File: src/rtl/l1_pkg.sv
// Shared definitions for the L1 cache memory-side blocks.
// Holds the line/beat geometry and the line-to-burst adapter state encoding.
package l1_pkg;

    localparam int unsigned LINE_WIDTH       = 256;
    localparam int unsigned BEAT_WIDTH       = 64;
    localparam int unsigned BEATS            = LINE_WIDTH / BEAT_WIDTH;
    localparam int unsigned LINE_OFFSET_BITS = 5;
    localparam int unsigned BEAT_CNT_WIDTH   = $clog2(BEATS);

    typedef enum logic [1:0] {
        IDLE,
        READ,
        WRITE,
        DONE
    } line_burst_state_t;

endpackage

File: src/rtl/line_burst_adapter.sv
// line_burst_adapter: memory-side responder for the L1 cache pmem port.
// Turns each 256-bit line read/write into a 4-beat, 64-bit burst and answers
// the cache with a one-cycle line_resp once the last beat has completed.
//
// Ports:
//   clk, rst        clock, synchronous active-high reset
//   line_read       line read request from the cache
//   line_write      line write request from the cache (wins over line_read)
//   line_address    line byte address; low offset bits are dropped
//   line_wdata      line to be written
//   line_rdata      assembled read line, valid in the line_resp cycle
//   line_resp       one-cycle completion pulse
//   burst_address   32-byte-aligned burst address
//   burst_read      burst read request, high for the whole read burst
//   burst_write     burst write request, high for the whole write burst
//   burst_wdata     current write beat
//   burst_rdata     incoming read beat
//   burst_resp      one strobe per accepted/valid beat
module line_burst_adapter
    import l1_pkg::*;
(
    input  logic                  clk,
    input  logic                  rst,
    input  logic                  line_read,
    input  logic                  line_write,
    input  logic [31:0]           line_address,
    input  logic [LINE_WIDTH-1:0] line_wdata,
    output logic [LINE_WIDTH-1:0] line_rdata,
    output logic                  line_resp,
    output logic [31:0]           burst_address,
    output logic                  burst_read,
    output logic                  burst_write,
    output logic [BEAT_WIDTH-1:0] burst_wdata,
    input  logic [BEAT_WIDTH-1:0] burst_rdata,
    input  logic                  burst_resp
);

    localparam logic [BEAT_CNT_WIDTH-1:0] LAST_BEAT = BEAT_CNT_WIDTH'(BEATS - 1);

    line_burst_state_t                     state;
    logic [BEAT_CNT_WIDTH-1:0]             beat_cnt;
    logic [BEAT_CNT_WIDTH-1:0]             beat_cnt_inc;
    logic [BEATS-1:0][BEAT_WIDTH-1:0]      latched_wdata;
    logic [BEATS-1:0][BEAT_WIDTH-1:0]      rdata_line;
    logic                                  unused_offset_bits;

    assign beat_cnt_inc       = beat_cnt + 1'b1;
    assign line_rdata         = rdata_line;
    // The byte offset within the line is irrelevant to a whole-line burst.
    assign unused_offset_bits = ^line_address[LINE_OFFSET_BITS-1:0];

    always_ff @(posedge clk) begin
        if (rst) begin
            state         <= IDLE;
            beat_cnt      <= '0;
            line_resp     <= 1'b0;
            burst_read    <= 1'b0;
            burst_write   <= 1'b0;
            burst_address <= '0;
            burst_wdata   <= '0;
            latched_wdata <= '0;
            rdata_line    <= '0;
        end else begin
            line_resp <= 1'b0;
            unique case (state)
                IDLE: begin
                    beat_cnt <= '0;
                    // A write wins if the cache raises both requests at once.
                    if (line_write) begin
                        state         <= WRITE;
                        burst_write   <= 1'b1;
                        burst_address <= {line_address[31:LINE_OFFSET_BITS],
                                          {LINE_OFFSET_BITS{1'b0}}};
                        latched_wdata <= line_wdata;
                        burst_wdata   <= line_wdata[BEAT_WIDTH-1:0];
                    end else if (line_read) begin
                        state         <= READ;
                        burst_read    <= 1'b1;
                        burst_address <= {line_address[31:LINE_OFFSET_BITS],
                                          {LINE_OFFSET_BITS{1'b0}}};
                    end
                end
                READ: begin
                    if (burst_resp) begin
                        rdata_line[beat_cnt] <= burst_rdata;
                        if (beat_cnt == LAST_BEAT) begin
                            state      <= DONE;
                            burst_read <= 1'b0;
                            line_resp  <= 1'b1;
                        end else begin
                            beat_cnt <= beat_cnt_inc;
                        end
                    end
                end
                WRITE: begin
                    if (burst_resp) begin
                        if (beat_cnt == LAST_BEAT) begin
                            state       <= DONE;
                            burst_write <= 1'b0;
                            line_resp   <= 1'b1;
                        end else begin
                            beat_cnt    <= beat_cnt_inc;
                            // Present the next beat in the cycle after the accept.
                            burst_wdata <= latched_wdata[beat_cnt_inc];
                        end
                    end
                end
                DONE: begin
                    state    <= IDLE;
                    beat_cnt <= '0;
                end
                default: begin
                    state <= IDLE;
                end
            endcase
        end
    end

endmodule

File: config.mk
export PLATFORM = ihp-sg13g2
export DESIGN_NAME = line_burst_adapter
export DESIGN_NICKNAME = d
export VERILOG_FILES = /design/src/rtl/l1_pkg.sv /design/src/rtl/line_burst_adapter.sv
export SDC_FILE = /design/constraint.sdc
export NUM_CORES = 1
export LEC_CHECK = 0
export ABC_CLOCK_PERIOD_IN_PS = 1210
export BUFFER_PORTS_ARGS = -buffer_cell sg13g2_buf_2
export CORE_UTILIZATION = 45
export CTS_BUF_LIST = sg13g2_buf_4 sg13g2_buf_8
export DETAILED_ROUTE_END_ITERATION = 8
export PLACE_DENSITY = 0.79
export RECOVER_POWER = 100
export SYNTH_ARGS = -nofsm -noshare
export SYNTH_HDL_FRONTEND = slang
export SYNTH_SLANG_ARGS = --single-unit
File: constraint.sdc
create_clock -name clk -period 1.21 [get_ports clk]
set_clock_uncertainty 0.05 [all_clocks]
set_input_delay 0.1815 -clock clk [delete_from_list [all_inputs] [get_ports clk]]
set_output_delay 0.1815 -clock clk [all_outputs]
set_load 0.01 [all_outputs]
-- Word level (Yosys, flattened, before mapping)
Index checks and enable logic that the tools add are counted.
- register bits after elaboration: 615
- latch bits: 0
- RAM bits: 0
- ROM bits: 0
- bits of input ports: 357
- memories: 0
- $add $sub $neg: 1
- $mul: 0
- div/mod/pow operators: 0
- $lt $le $gt $ge: 3
- equality and inequality tests: 16
- shifts and indexed selects: 0
- muxes and demuxes: 27
- bitwise gates (word level): 2
- reductions and logical operators: 16
- operator list (kind ; count):
    two-way mux 64 bit ; 5
    bitwise mux 256 bit ; 1
    binary-select mux 64 bit (select 2 bit) ; 1
    demux 64 bit (select 2 bit) ; 1
    case mux 64 bit (2 select lines) ; 1
    two-way mux 32 bit ; 2
    inequality test 2 bit (second input constant) ; 9
    two-way mux 2 bit ; 6
    AND reduction 2 bit ; 4
    AND reduction 4 bit ; 2
    equality test 2 bit (second input constant) ; 3
    less-than comparator 2 x 3 -> 1 bit (second input constant) ; 2
    two-way mux 1 bit ; 6
    case mux 2 bit (3 select lines) ; 1
    nonzero test 2 bit ; 3
    AND reduction 5 bit ; 1
    inequality test 2 x 1 -> 1 bit (second input constant) ; 2
    case mux 1 bit (2 select lines) ; 2
    case mux 2 bit (2 select lines) ; 1
    OR reduction 2 bit ; 2
    inequality test 3 bit (second input constant) ; 1
    AND reduction 3 bit ; 1
    OR reduction 3 bit ; 1
    adder 2 x 1 -> 2 bit (second input constant) ; 1
    other kinds (5) ; 6

-- Longest topological paths before layout
Gate-level depths: netlist of run 1.
- word-level depth: 6
- depth in mapped cells: 8
- depth with buffers taken out: 4

-- Least setup slack after synthesis of run 1
No wires, ideal clock.
- path type: register to register
- start point: register state[1]
- end point: register rdata_line, in the netlist line_rdata[131]
- arrival time: 884 ps
- data required time: 1028 ps
- path slack: 144 ps
- cell stages (with the launch flop): 9
- buffers on the path: 4
- cells stage by stage: dfrbpq_1 buf_16 buf_16 nor2_2 nand4_1 buf_8 buf_16 nand2_1 a21oi_2
- longest elaborated chain between the ends: 2
- RTL lines (element ; line ; text):
    start, declared ; line_burst_adapter.sv:40 ; line_burst_state_t state;
    start signal, assigned ; line_burst_adapter.sv:54 ; state <= IDLE;
    start signal, assigned ; line_burst_adapter.sv:70 ; state <= WRITE;
    start signal, assigned ; line_burst_adapter.sv:77 ; state <= READ;
    equality test 2 x 1 -> 1 bit ; line_burst_adapter.sv:65 ; unique case (state)
    AND reduction 2 bit (no line) ; - ;
    end signal, assigned by index ; line_burst_adapter.sv:85 ; rdata_line[beat_cnt] <= burst_rdata;
    end, declared ; line_burst_adapter.sv:44 ; logic [BEATS-1:0][BEAT_WIDTH-1:0] rdata_line;
No other way between the ends.
A chain may end at the register's enable or synchronous reset.

-- Worst setup path in the final report of run 1
- start point: register beat_cnt[0]
- end point: register rdata_line, in the netlist line_rdata[246]
- longest elaborated chain between the ends: 5
- RTL lines (element ; line ; text):
    start, declared ; line_burst_adapter.sv:41 ; logic [BEAT_CNT_WIDTH-1:0] beat_cnt;
    start signal, assigned ; line_burst_adapter.sv:91 ; beat_cnt <= beat_cnt_inc;
    start signal, assigned ; line_burst_adapter.sv:102 ; beat_cnt <= beat_cnt_inc;
    less-than comparator 2 x 3 -> 1 bit (not written as such) / >= comparator 2 x 1 -> 1 bit (equally long branches) ; line_burst_adapter.sv:85 ;
    logical AND 1 bit (not written as such) ; line_burst_adapter.sv:85 ;
    two-way mux 64 bit (not written as such) ; line_burst_adapter.sv:85 ;
    demux 64 bit (select 2 bit) (*) ; line_burst_adapter.sv:85 ;
    bitwise mux 256 bit (*) ; line_burst_adapter.sv:85 ;
Every way passes the cells marked *; elsewhere a longest branch is shown, timed or not.

==> summary.txt, run 1 <==
Run status
  – Status: finished with violations
  – Failing checks: fanout limit, setup timing

Global route
  – GRT overflow: 0
  – First-pass GRT wire length: 237000 microns
  – Vias in the first global route: 29100
  – Initial antenna violation count: 1
  – GRT Total Usage: 13.1%
  – Largest net degree at the start of global routing: 17

Floorplanning
  – Die ar.: 157000 sq um
  – Chip height: 396 microns
  – DIE WIDTH: 396 microns
  – # rows: 95
  – Tapcells: 0
  – Core area: 129000 sq um
  – Initial Util: 45.3%
  – Io pins: 712

Setup path
  – Worst setup endpoint: line_rdata[246]
  – Crit. path cell count: 7
  – CP peak stage delay: 290 ps
  – CP Launch Point: beat_cnt[0]
  – WP buf/inv: 3
  – FF-to-FF path depth: 7
  – CP Capture Type: flop
  – CP Launch Type: flop
  – Worst Path Arrival: 1460 ps
  – Crit-path most repeated cell: buf_4
  – CP max-delay cell: or3_2
  – Worst EP required: 1410 ps
  – Reg-to-reg startpoint: beat_cnt[0]
  – Crit-path max FO: 5
  – RR Endpoint: line_rdata[246]
  – Largest delay contributor family on the critical path: simple AND/OR/NAND/NOR gates
  – Critical path class: flop to flop
  – Worst path cell trace: buf_1, nand2_2, or3_2, buf_4, buf_4, nand2_1, a21oi_2
  – Flop2flop setup slack: -50 ps

STA
  – Fin crit share: 104%
  – Max-Slew Margin vs Limit: 89.5%
  – Highest Clock Rate: 796 MHz
  – Final setup vio count: 33
  – RSZ-0062 raised after global routing: true
  – Hold Vio Cnt, Final: 0
  – Worst Tran Pin Value: 263 ps
  – PnR worst setup slack: -45.5 ps
  – Final min period: 1260 ps
  – Pins over their fanout limit: 1
  – Slew Viols, Final: 0
  – Worst hold margin: 82.1 ps

Synth
  – Seq/Total Area, Yosys: 50.9%
  – Synth area leaders: dfrbpq_1, nand2_1, a21oi_2
  – Synthesized netlist cell count: 3122
  – Synth unique cells: 34
  – Synth warn: 1
  – Area leader, netlist: dfrbpq_1
  – Share of the synthesized area in the top cell type: 50.9%
  – Top-count cell post-synth: nand2_1
  – Mapped Avg Cell Area: 18.8 sq um
  – Top FF cell, synth: dfrbpq_1
  – Synth cell count leaders: nand2_1, dfrbpq_1, a21oi_2
  – Flops & latches, synth: 610
  – Post-Syn Area: 58700 sq um

Routing
  – Detail Route Antenna Nets: 0
  – Via density: 5.79
  – Drt initial violations: 2465
  – Wirelength per Cell: 33.0 microns
  – Metal4 wire length: 11900 microns
  – DRC: 0
  – Drt pass-1 iters: 5
  – Wl on Metal2: 87700 microns
  – Final WL: 170000 microns
  – Metal3 wire len: 70000 microns
  – Vias: 29900

Power and ir drop
  – Internal power: 0.0370 W
  – Seq pwr share: 62.9%
  – Psw: 0.00865 W
  – Pwr/cell area: 564 nW/um^2
  – Switch share: 19.0%
  – Leak: 3780 nW
  – Max rail drop VDD: 0.0160 V
  – Clk pwr share: 24.6%
  – Pwr Total: 0.0456 W
  – Gate power share: 12.4%

Final layout
  – Share of cells above drive strength 1: 37.7%
  – Fillers: 5981
  – Layout Nets: 5515
  – Area growth syn-to-layout: 38.0%

Clocking
  – CTS H-tree lvls: 4
  – Clock transition at path regs: 40 ps
  – CTS tree: built
  – CTS buffer count: 94
  – Clock Latency Late Sink: 380 ps
  – Root buf cell: buf_8
  – Clk buf depth: 3
  – Clock sink count: 610

Worst hold path
  – Worst Min Path Start: burst_resp
  – Hold WC Path Type: input pin to flop

Place
  – Port bufs: 701
  – DP Wirelength: 117000 microns
  – RD Place Congestion: 0.626

Run
  – MaxCap Viol Count: 0
## registers in the layout, summed over array words and instances (netlist names)
signal,count
beat_cnt,2
burst_write,1
burst_address,27
burst_read,1
line_rdata,256
latched_wdata,256
state,2
burst_wdata,64
line_resp,1
## kinds of logic (layout without fill, tap and decap cells)
kind of cell	count (synthesis)	after routing	synth area share, %
buf+inv	335	1763	11.5
flops	610	610	50.9
simple gates	1241	1241	18.0
compound gates	870	870	17.6
other cells	2	616	0.0247
mux	64	64	1.98
## metal layers
| metal | global-route usage [%] | share of wire (%) |
|---|---|---|
| Metal5 | 0 | 0.31 |
| Metal4 | 0.891 | 7.0 |
| Metal3 | 20.1 | 41 |
| Metal2 | 32.8 | 52 |
## per-stage QoR
| step | util [%] | setup TNS (ps) | cell area [sq um] | instances | setup WS, ps |
|---|---|---|---|---|---|
| 2_1_floorplan | - | 0 | 63100 | 3735 | 144 |
| 3_3_place_gp | 53.9 | -7110 | 69800 | 4653 | -102 |
| 3_5_place_dp | 53.9 | -29260 | 69800 | 4656 | -410 |
| 4_1_cts | 60.2 | -12.3 | 77900 | 5108 | -9.21 |
| 5_1_grt | 62.5 | -13770 | 80900 | 5164 | -105 |
| 6_report | 62.5 | -573 | 80900 | 5164 | -45.5 |
## placed cells by master (no fill, tap or decap)
cell           synthesis  routed
nand2b_1              66      66
dfrbpq_1             610     606
tielo                  1       5
nand2b_2               2       2
nand3b_1               1       1
a221oi_1              64      64
and2_2                 1       1
or3_2                  0       2
and2_1                 2       2
antennanp              0       1
mux2_1                64      64
a22oi_1                1       1
or2_1                  1       1
a21oi_2              379     473
nand4_1                2       2
o21ai_1               69      69
dlygate4sd3_1          0     347
nor2_2                 3       3
a21o_1                 1       1
nor3_2                 2       3
dfrbpq_2               0       4
inv_2                  0       2
buf_2                 11     575
nor2_1                 5       5
nand2_2              363     521
buf_16                74      59
inv_1                 68      70
buf_4                 26      58
nor2b_1                2       2
buf_1                 71     413
nor2b_2                1       1
tiehi                  1     610
buf_8                 85     239
nand2_1              784     626
nand3_1                1       1
a21oi_1              356     262
nor4_2                 2       2
## cell type report
cell class | count | area (sq um) | share of cell area (%)
clock inverters | 4 | 25.4 | 0.0314
multi-input cells | 2175 | 23100 | 28.6
diodes | 1 | 5.44 | 0.00673
inverters | 68 | 370 | 0.457
tie cells | 615 | 4460 | 5.52
repair buffers | 1594 | 20700 | 25.6
flip-flops and latches | 610 | 29900 | 36.9
clock buffers | 97 | 2290 | 2.83
## timing repair
action,in CTS,in global routing
setup buffers,5,54
hold endpoints to repair,591,4
setup endpoints to repair,400,335
hold buffers,346,1
gates resized for setup,30,422
pin swaps,6,87
## worst register-to-register path, stage delays in order, from the launching register on
cell and delay (ps):
dfrbpq_2 230, buf_1 100, nand2_2 100, or3_2 290, buf_4 140, buf_4 110
nand2_1 60, a21oi_2 50
## worst min-delay path by stage
stage                             end  slack, ps  depth (start not counted)
finish                    beat_cnt[0]         80                          4
global route              beat_cnt[0]         40                          4
CTS                    line_rdata[47]       -100                          3
detailed placement  burst_address[20]        240                          2
global placement    burst_address[20]        230                          2
floorplan           latched_wdata[63]        220                          2
## power by group through the flow
stage	clock network, W	registers, W	logic (W)
2_1_floorplan	0	0.0289	0.00298
3_3_place_gp	0	0.0289	0.00438
3_5_place_dp	0	0.0290	0.00445
4_1_cts	0.0111	0.0287	0.00521
5_1_grt	0.0120	0.0287	0.00608
6_report	0.0112	0.0287	0.00568
(Power assumes the default switching activity.)
==> run 2: changes to the inputs <==
- SKIP_LAST_GASP: unset -> 1
==> run 2 against run 1 <==
Against the previous run: the run still ends with fanout limit, setup timing unresolved; clock power about the same; sequential power about the same; die area is the same; combinational power up 6.9%; fmax down 0.32%; final area rose by 1.2%; count of clock-buffer cells in the layout is the same; worst setup slack lost 4.0 ps; critical path type unchanged; critical endpoint is now burst_address[6].
==> summary.txt, run 2 (synthesized netlist as in run 1, its figures left out) <==
Run status
  – Status: finished with violations
  – Failing checks: fanout limit, setup timing

STA
  – Highest Clock Rate: 794 MHz
  – Max-Slew Margin vs Limit: 89.2%
  – Final setup vio count: 55
  – Slew Viols, Final: 0
  – Final min period: 1260 ps
  – Pins over their fanout limit: 1
  – Fin crit share: 104%
  – Hold Vio Cnt, Final: 0
  – RSZ-0062 raised after global routing: true
  – Worst Tran Pin Value: 272 ps
  – PnR worst setup slack: -49.5 ps

Place
  – Worst slack, placed: -410 ps
  – RD Place Congestion: 0.626
  – Cell Area, Placed: 69800 sq um
  – Port bufs: 701
  – DP Wirelength: 117000 microns

Setup path
  – RR Endpoint: burst_address[6]
  – FF-to-FF path depth: 9
  – Worst EP required: 1400 ps
  – Flop2flop setup slack: -50 ps
  – Worst path cell trace: buf_2, nor2_2, buf_2, buf_8, nor2b_2, buf_8, buf_16, nand2_2, a21oi_2
  – CP peak stage delay: 210 ps
  – Crit-path max FO: 8
  – Reg-to-reg startpoint: state[0]
  – CP Capture Type: flop
  – Worst Path Arrival: 1450 ps
  – CP max-delay cell: dfrbpq_2
  – Critical path class: flop to flop
  – CP Launch Type: flop

Global route
  – First-pass GRT wire length: 237000 microns
  – GRT overflow: 0
  – Largest net degree at the start of global routing: 17
  – Initial antenna violation count: 1
  – Vias in the first global route: 29100
  – GRT Total Usage: 13.1%

Final layout
  – Area growth syn-to-layout: 39.7%
  – Commonest non-fill, non-tap cell in the layout: tiehi
  – Most frequent cells in the layout: tiehi, dfrbpq_1, nand2_1, buf_2, nand2_2
  – Layout Nets: 5525
  – Design area: 81900 sq um
  – Final core occ: 63.3%
  – Share of cells above drive strength 1: 38.5%

Power and ir drop
  – Internal power: 0.0372 W
  – Switch share: 19.1%
  – Gate power share: 13.2%
  – Psw: 0.00881 W
  – Leak: 3740 nW
  – Clk pwr share: 24.4%
  – Pwr/cell area: 562 nW/um^2
  – Seq pwr share: 62.4%
  – Max rail drop VDD: 0.0294 V

Worst hold path
  – Endpoint, Worst Hold: beat_cnt[0]
  – Hold Path Cell Cnt: 4
  – Hold WC Path Type: input pin to flop
  – Worst Min Path Start: burst_resp

Floorplanning
  – Core area: 129000 sq um
  – Chip height: 396 microns
  – # rows: 95
  – DIE WIDTH: 396 microns
  – Tapcells: 0
  – Die ar.: 157000 sq um
  – Initial Util: 45.3%
  – Io pins: 712

Routing
  – Via density: 5.84
  – DRC: 0
  – Drt pass-1 iters: 5
  – Final WL: 173000 microns
  – Vias: 30200
  – Drt initial violations: 2448
  – Detail Route Antenna Nets: 0
  – Wirelength per Cell: 33.5 microns

Clocking
  – Clock Latency Late Sink: 380 ps
  – Clock sink count: 610
  – Clock transition at path regs: 40 ps
  – Root buf cell: buf_8
  – CTS buffer count: 94
  – CTS tree: built
  – Clk buf depth: 3
  – CTS H-tree lvls: 4

Run
  – MaxCap Viol Count: 0
## run 2: cell count changes in the layout (fill, tap and decap cells not counted), sizes merged
cell  previous run  this run
buf           1344      1354
## run 2: area by class of cell
class                   count  area (sq um)
flip-flops and latches    610         29900
diodes                      1          5.44
clock inverters             4          25.4
multi-input cells        2175         23300
clock buffers              97          2290
inverters                  68           370
fillers                  5933         47500
repair buffers           1604         21600
tie cells                 615          4460
## run 2: worst max-delay path: cells and delay by family, from the launching register on
kind                   cells  cell delay [ps]
buffers and inverters      5              480
and+or+nand+nor            3              300
DFF                        1              210
AOI/OAI and AO/OA          1               70
## run 2: worst max-delay path by stage
stage | from | end | slack, ps
4_1_cts | state[1] | line_rdata[239] | -9
3_3_place_gp | state[1] | latched_wdata[53] | -100
2_1_floorplan | state[1] | line_rdata[131] | 140
5_1_grt | state[0] | latched_wdata[148] | -120
3_5_place_dp | state[1] | latched_wdata[54] | -410
6_report | state[0] | burst_address[6] | -50
## run 2: what timing repair did
item                       CTS  global route
hold buffers               346             1
pin swaps                    6           116
setup endpoints to repair  400           433
setup buffers                5            64
hold endpoints to repair   591             4
resized for setup           28           515
## run 2: stage by stage
step           hold WS [ps]  instances  power, W  setup TNS [ps]
5_1_grt                32.6       5174    0.0472          -19660
2_1_floorplan           224       3735    0.0319               0
3_5_place_dp            235       4656    0.0334          -29260
3_3_place_gp            233       4653    0.0333           -7110
6_report               57.6       5174    0.0460            -861
4_1_cts                -101       5108    0.0450           -27.1
## run 2: power by group through the flow
stage / Sequential, W / Combinational (W) / Clock [W]
after floorplan: 0.0289 / 0.00298 / 0
after CTS: 0.0287 / 0.00521 / 0.0111
after global routing: 0.0288 / 0.00645 / 0.0120
after global placement: 0.0289 / 0.00438 / 0
after detailed placement: 0.0290 / 0.00445 / 0
final: 0.0287 / 0.00607 / 0.0113
## run 2: routing by layer
| layer | track usage [%] | wire length, microns |
|---|---|---|
| Metal2 | 32.8 | 89600 |
| Metal3 | 20.1 | 70800 |
| Metal4 | 0.891 | 12500 |
| Metal5 | 0 | 172 |
==> run 3: changes to the inputs <==
- CORE_UTILIZATION: 45 -> 56
- CTS_BUF_LIST: sg13g2_buf_4 sg13g2_buf_8 -> unset
- PLACE_DENSITY: 0.79 -> 0.93
- RECOVER_POWER: 100 -> 50
==> run 3 against run 2 <==
Against the previous run: the run still ends with fanout limit, setup timing unresolved; first-iteration DRC count grew to 2.9 times the previous value; count of clock-buffer cells in the layout is 1 higher; die area is 18% lower; non-clock buffer count is 20 higher; register-to-register slack worse by 140 ps; global-route usage is 10 points higher; sequential share of layout area is 1.4 points lower; flip-flop and latch count stayed put; fmax is 9.8% lower; core utilization is 19 points higher; final cell count is 0.31% higher; combinational power is 18% higher; largest power group unchanged.
==> summary.txt, run 3 (synthesized netlist as in run 1, its figures left out) <==
Final layout
  – Commonest non-fill, non-tap cell in the layout: buf_2
  – Share of cells above drive strength 1: 41.9%
  – Area growth syn-to-layout: 45.3%
  – Layout Nets: 5545
  – Multi-input logic area: 23400 sq um
  – Area occupied by registers: 29900 sq um
  – Antenna diodes: 0
  – Fillers: 2789
  – Design area: 85200 sq um
  – Most frequent cells in the layout: buf_2, nand2_1, tiehi, dfrbpq_1, nand2_2
  – Finished Layout Cells: 5190

Clocking
  – CTS tree: built
  – Clock transition at path regs: 30 ps
  – Clk buf depth: 3
  – Clock Latency Late Sink: 350 ps
  – CTS buffer count: 94
  – Clock sink count: 610
  – CTS H-tree lvls: 4
  – Root buf cell: buf_16

Setup path
  – CP max-delay cell: nor4_2
  – RR Endpoint: line_rdata[30]
  – WP buf/inv: 5
  – CP Launch Type: flop
  – Reg-to-reg startpoint: beat_cnt[0]
  – Worst EP required: 1350 ps
  – Largest delay contributor family on the critical path: buffers and inverters
  – Crit-path max FO: 7
  – FF-to-FF path depth: 8
  – Crit. path cell count: 8
  – Worst path cell trace: buf_8, buf_8, nor4_2, buf_8, buf_16, buf_16, nand2_2, a21oi_2
  – CP Launch Point: beat_cnt[0]
  – Crit-path most repeated cell: buf_8
  – Critical path class: flop to flop
  – Worst Path Arrival: 1540 ps
  – CP Capture Type: flop
  – CP peak stage delay: 220 ps
  – Worst setup endpoint: line_rdata[30]
  – Flop2flop setup slack: -190 ps

STA
  – RSZ-0062 raised after global routing: true
  – Hold Vio Cnt, Final: 0
  – Final setup vio count: 361
  – PnR worst setup slack: -186 ps
  – Worst Tran Pin Value: 322 ps
  – Worst hold margin: 113 ps
  – Fin crit share: 115%
  – Pins over their fanout limit: 1
  – Highest Clock Rate: 716 MHz
  – Final min period: 1400 ps
  – Max-Slew Margin vs Limit: 87.1%
  – Slew Viols, Final: 0

Power and ir drop
  – Pwr/cell area: 649 nW/um^2
  – Max rail drop VDD: 0.0263 V
  – Leak: 2220 nW

Floorplanning
  – Io pins: 712
  – Tapcells: 0
  – Core area: 104000 sq um
  – Chip height: 359 microns
  – # rows: 85
  – Die ar.: 129000 sq um
  – DIE WIDTH: 359 microns
  – Initial Util: 56.5%

Global route
  – First-pass GRT wire length: 326000 microns
  – GRT Total Usage: 23.4%
  – GRT overflow: 0
  – Initial antenna violation count: 0
  – Vias in the first global route: 34200
  – Largest net degree at the start of global routing: 17

Routing
  – Drt initial violations: 7137
  – Wl on Metal2: 105000 microns
  – Via density: 7.76
  – DRC: 0
  – Wirelength per Cell: 54.1 microns
  – Drt pass-1 iters: 6
  – Metal3 wire len: 98300 microns
  – Metal4 wire length: 70400 microns
  – Vias: 40300
  – Final WL: 281000 microns
  – Detail Route Antenna Nets: 0

Place
  – RD Place Congestion: 0.625
  – Cell Area, Placed: 70200 sq um
  – DP Wirelength: 125000 microns
  – Placed Cells: 4656
  – Port bufs: 701

Worst hold path
  – Hold WC Path Type: input pin to flop
  – Worst Min Path Start: line_wdata[25]

Run status
  – Status: finished with violations
  – Failing checks: fanout limit, setup timing

Run
  – MaxCap Viol Count: 0
[run 3: cell count changes in the layout (fill, tap and decap cells not counted), sizes merged]
cell,delta
buf,+21
inv,-4
antennanp,-1
[run 3: where the power goes]
group	internal (W)	total, W	switching [W]
registers	0.0284	0.0289	0.000543
clock network	0.0118	0.0192	0.00741
logic	0.00308	0.00715	0.00406
total	0.0433	0.0553	0.0120
[run 3: cell type report]
class / instances / area share [%]
Tie cell: 615 / 5.24
Inverter: 68 / 0.434
Multi-Input combinational cell: 2175 / 27.4
Sequential cell: 610 / 35.1
Clock buffer: 98 / 5.22
Timing Repair Buffer: 1624 / 26.6
[run 3: worst min-delay path by stage]
stage	endpoint	slack, ps	cells past startpoint
finish	latched_wdata[25]	110	3
global route	latched_wdata[25]	60	3
CTS	latched_wdata[25]	20	3
detailed placement	line_rdata[230]	240	2
global placement	line_rdata[235]	230	2
floorplan	latched_wdata[63]	220	2
[run 3: what timing repair did]
action,4_1_cts,5_1_grt
setup endpoints to repair,335,477
hold buffers,347,0
endpoints found under the hold margin,475,0
gates resized for setup,76,541
setup buffers,9,84
pin swaps,10,159
[run 3: worst min-delay path, cell delays in order]
cell,delay (ps)
buf_2,120
nand2_1,70
a21oi_2,80
[run 3: metrics by stage]
stage | power, W | utilization [%] | setup WS [ps] | TNS, ps
final | 0.0553 | 82.1 | -186 | -16860
after global routing | 0.0556 | 82.1 | -191 | -20780
after CTS | 0.0525 | 77.9 | -19.1 | -85.8
after detailed placement | 0.0336 | 67.7 | -272 | -15870
after global placement | 0.0334 | 67.6 | -40.5 | -564
after floorplan | 0.0319 | - | 144 | 0
[run 3: layer usage]
metal   vias up  track usage, %  part of all wire, %
Metal1    14400               -                    -
Metal2    18700            54.5                   37
Metal3     6291            30.9                   35
Metal4      906            10.3                   25
Metal5        -           0.959                  2.5
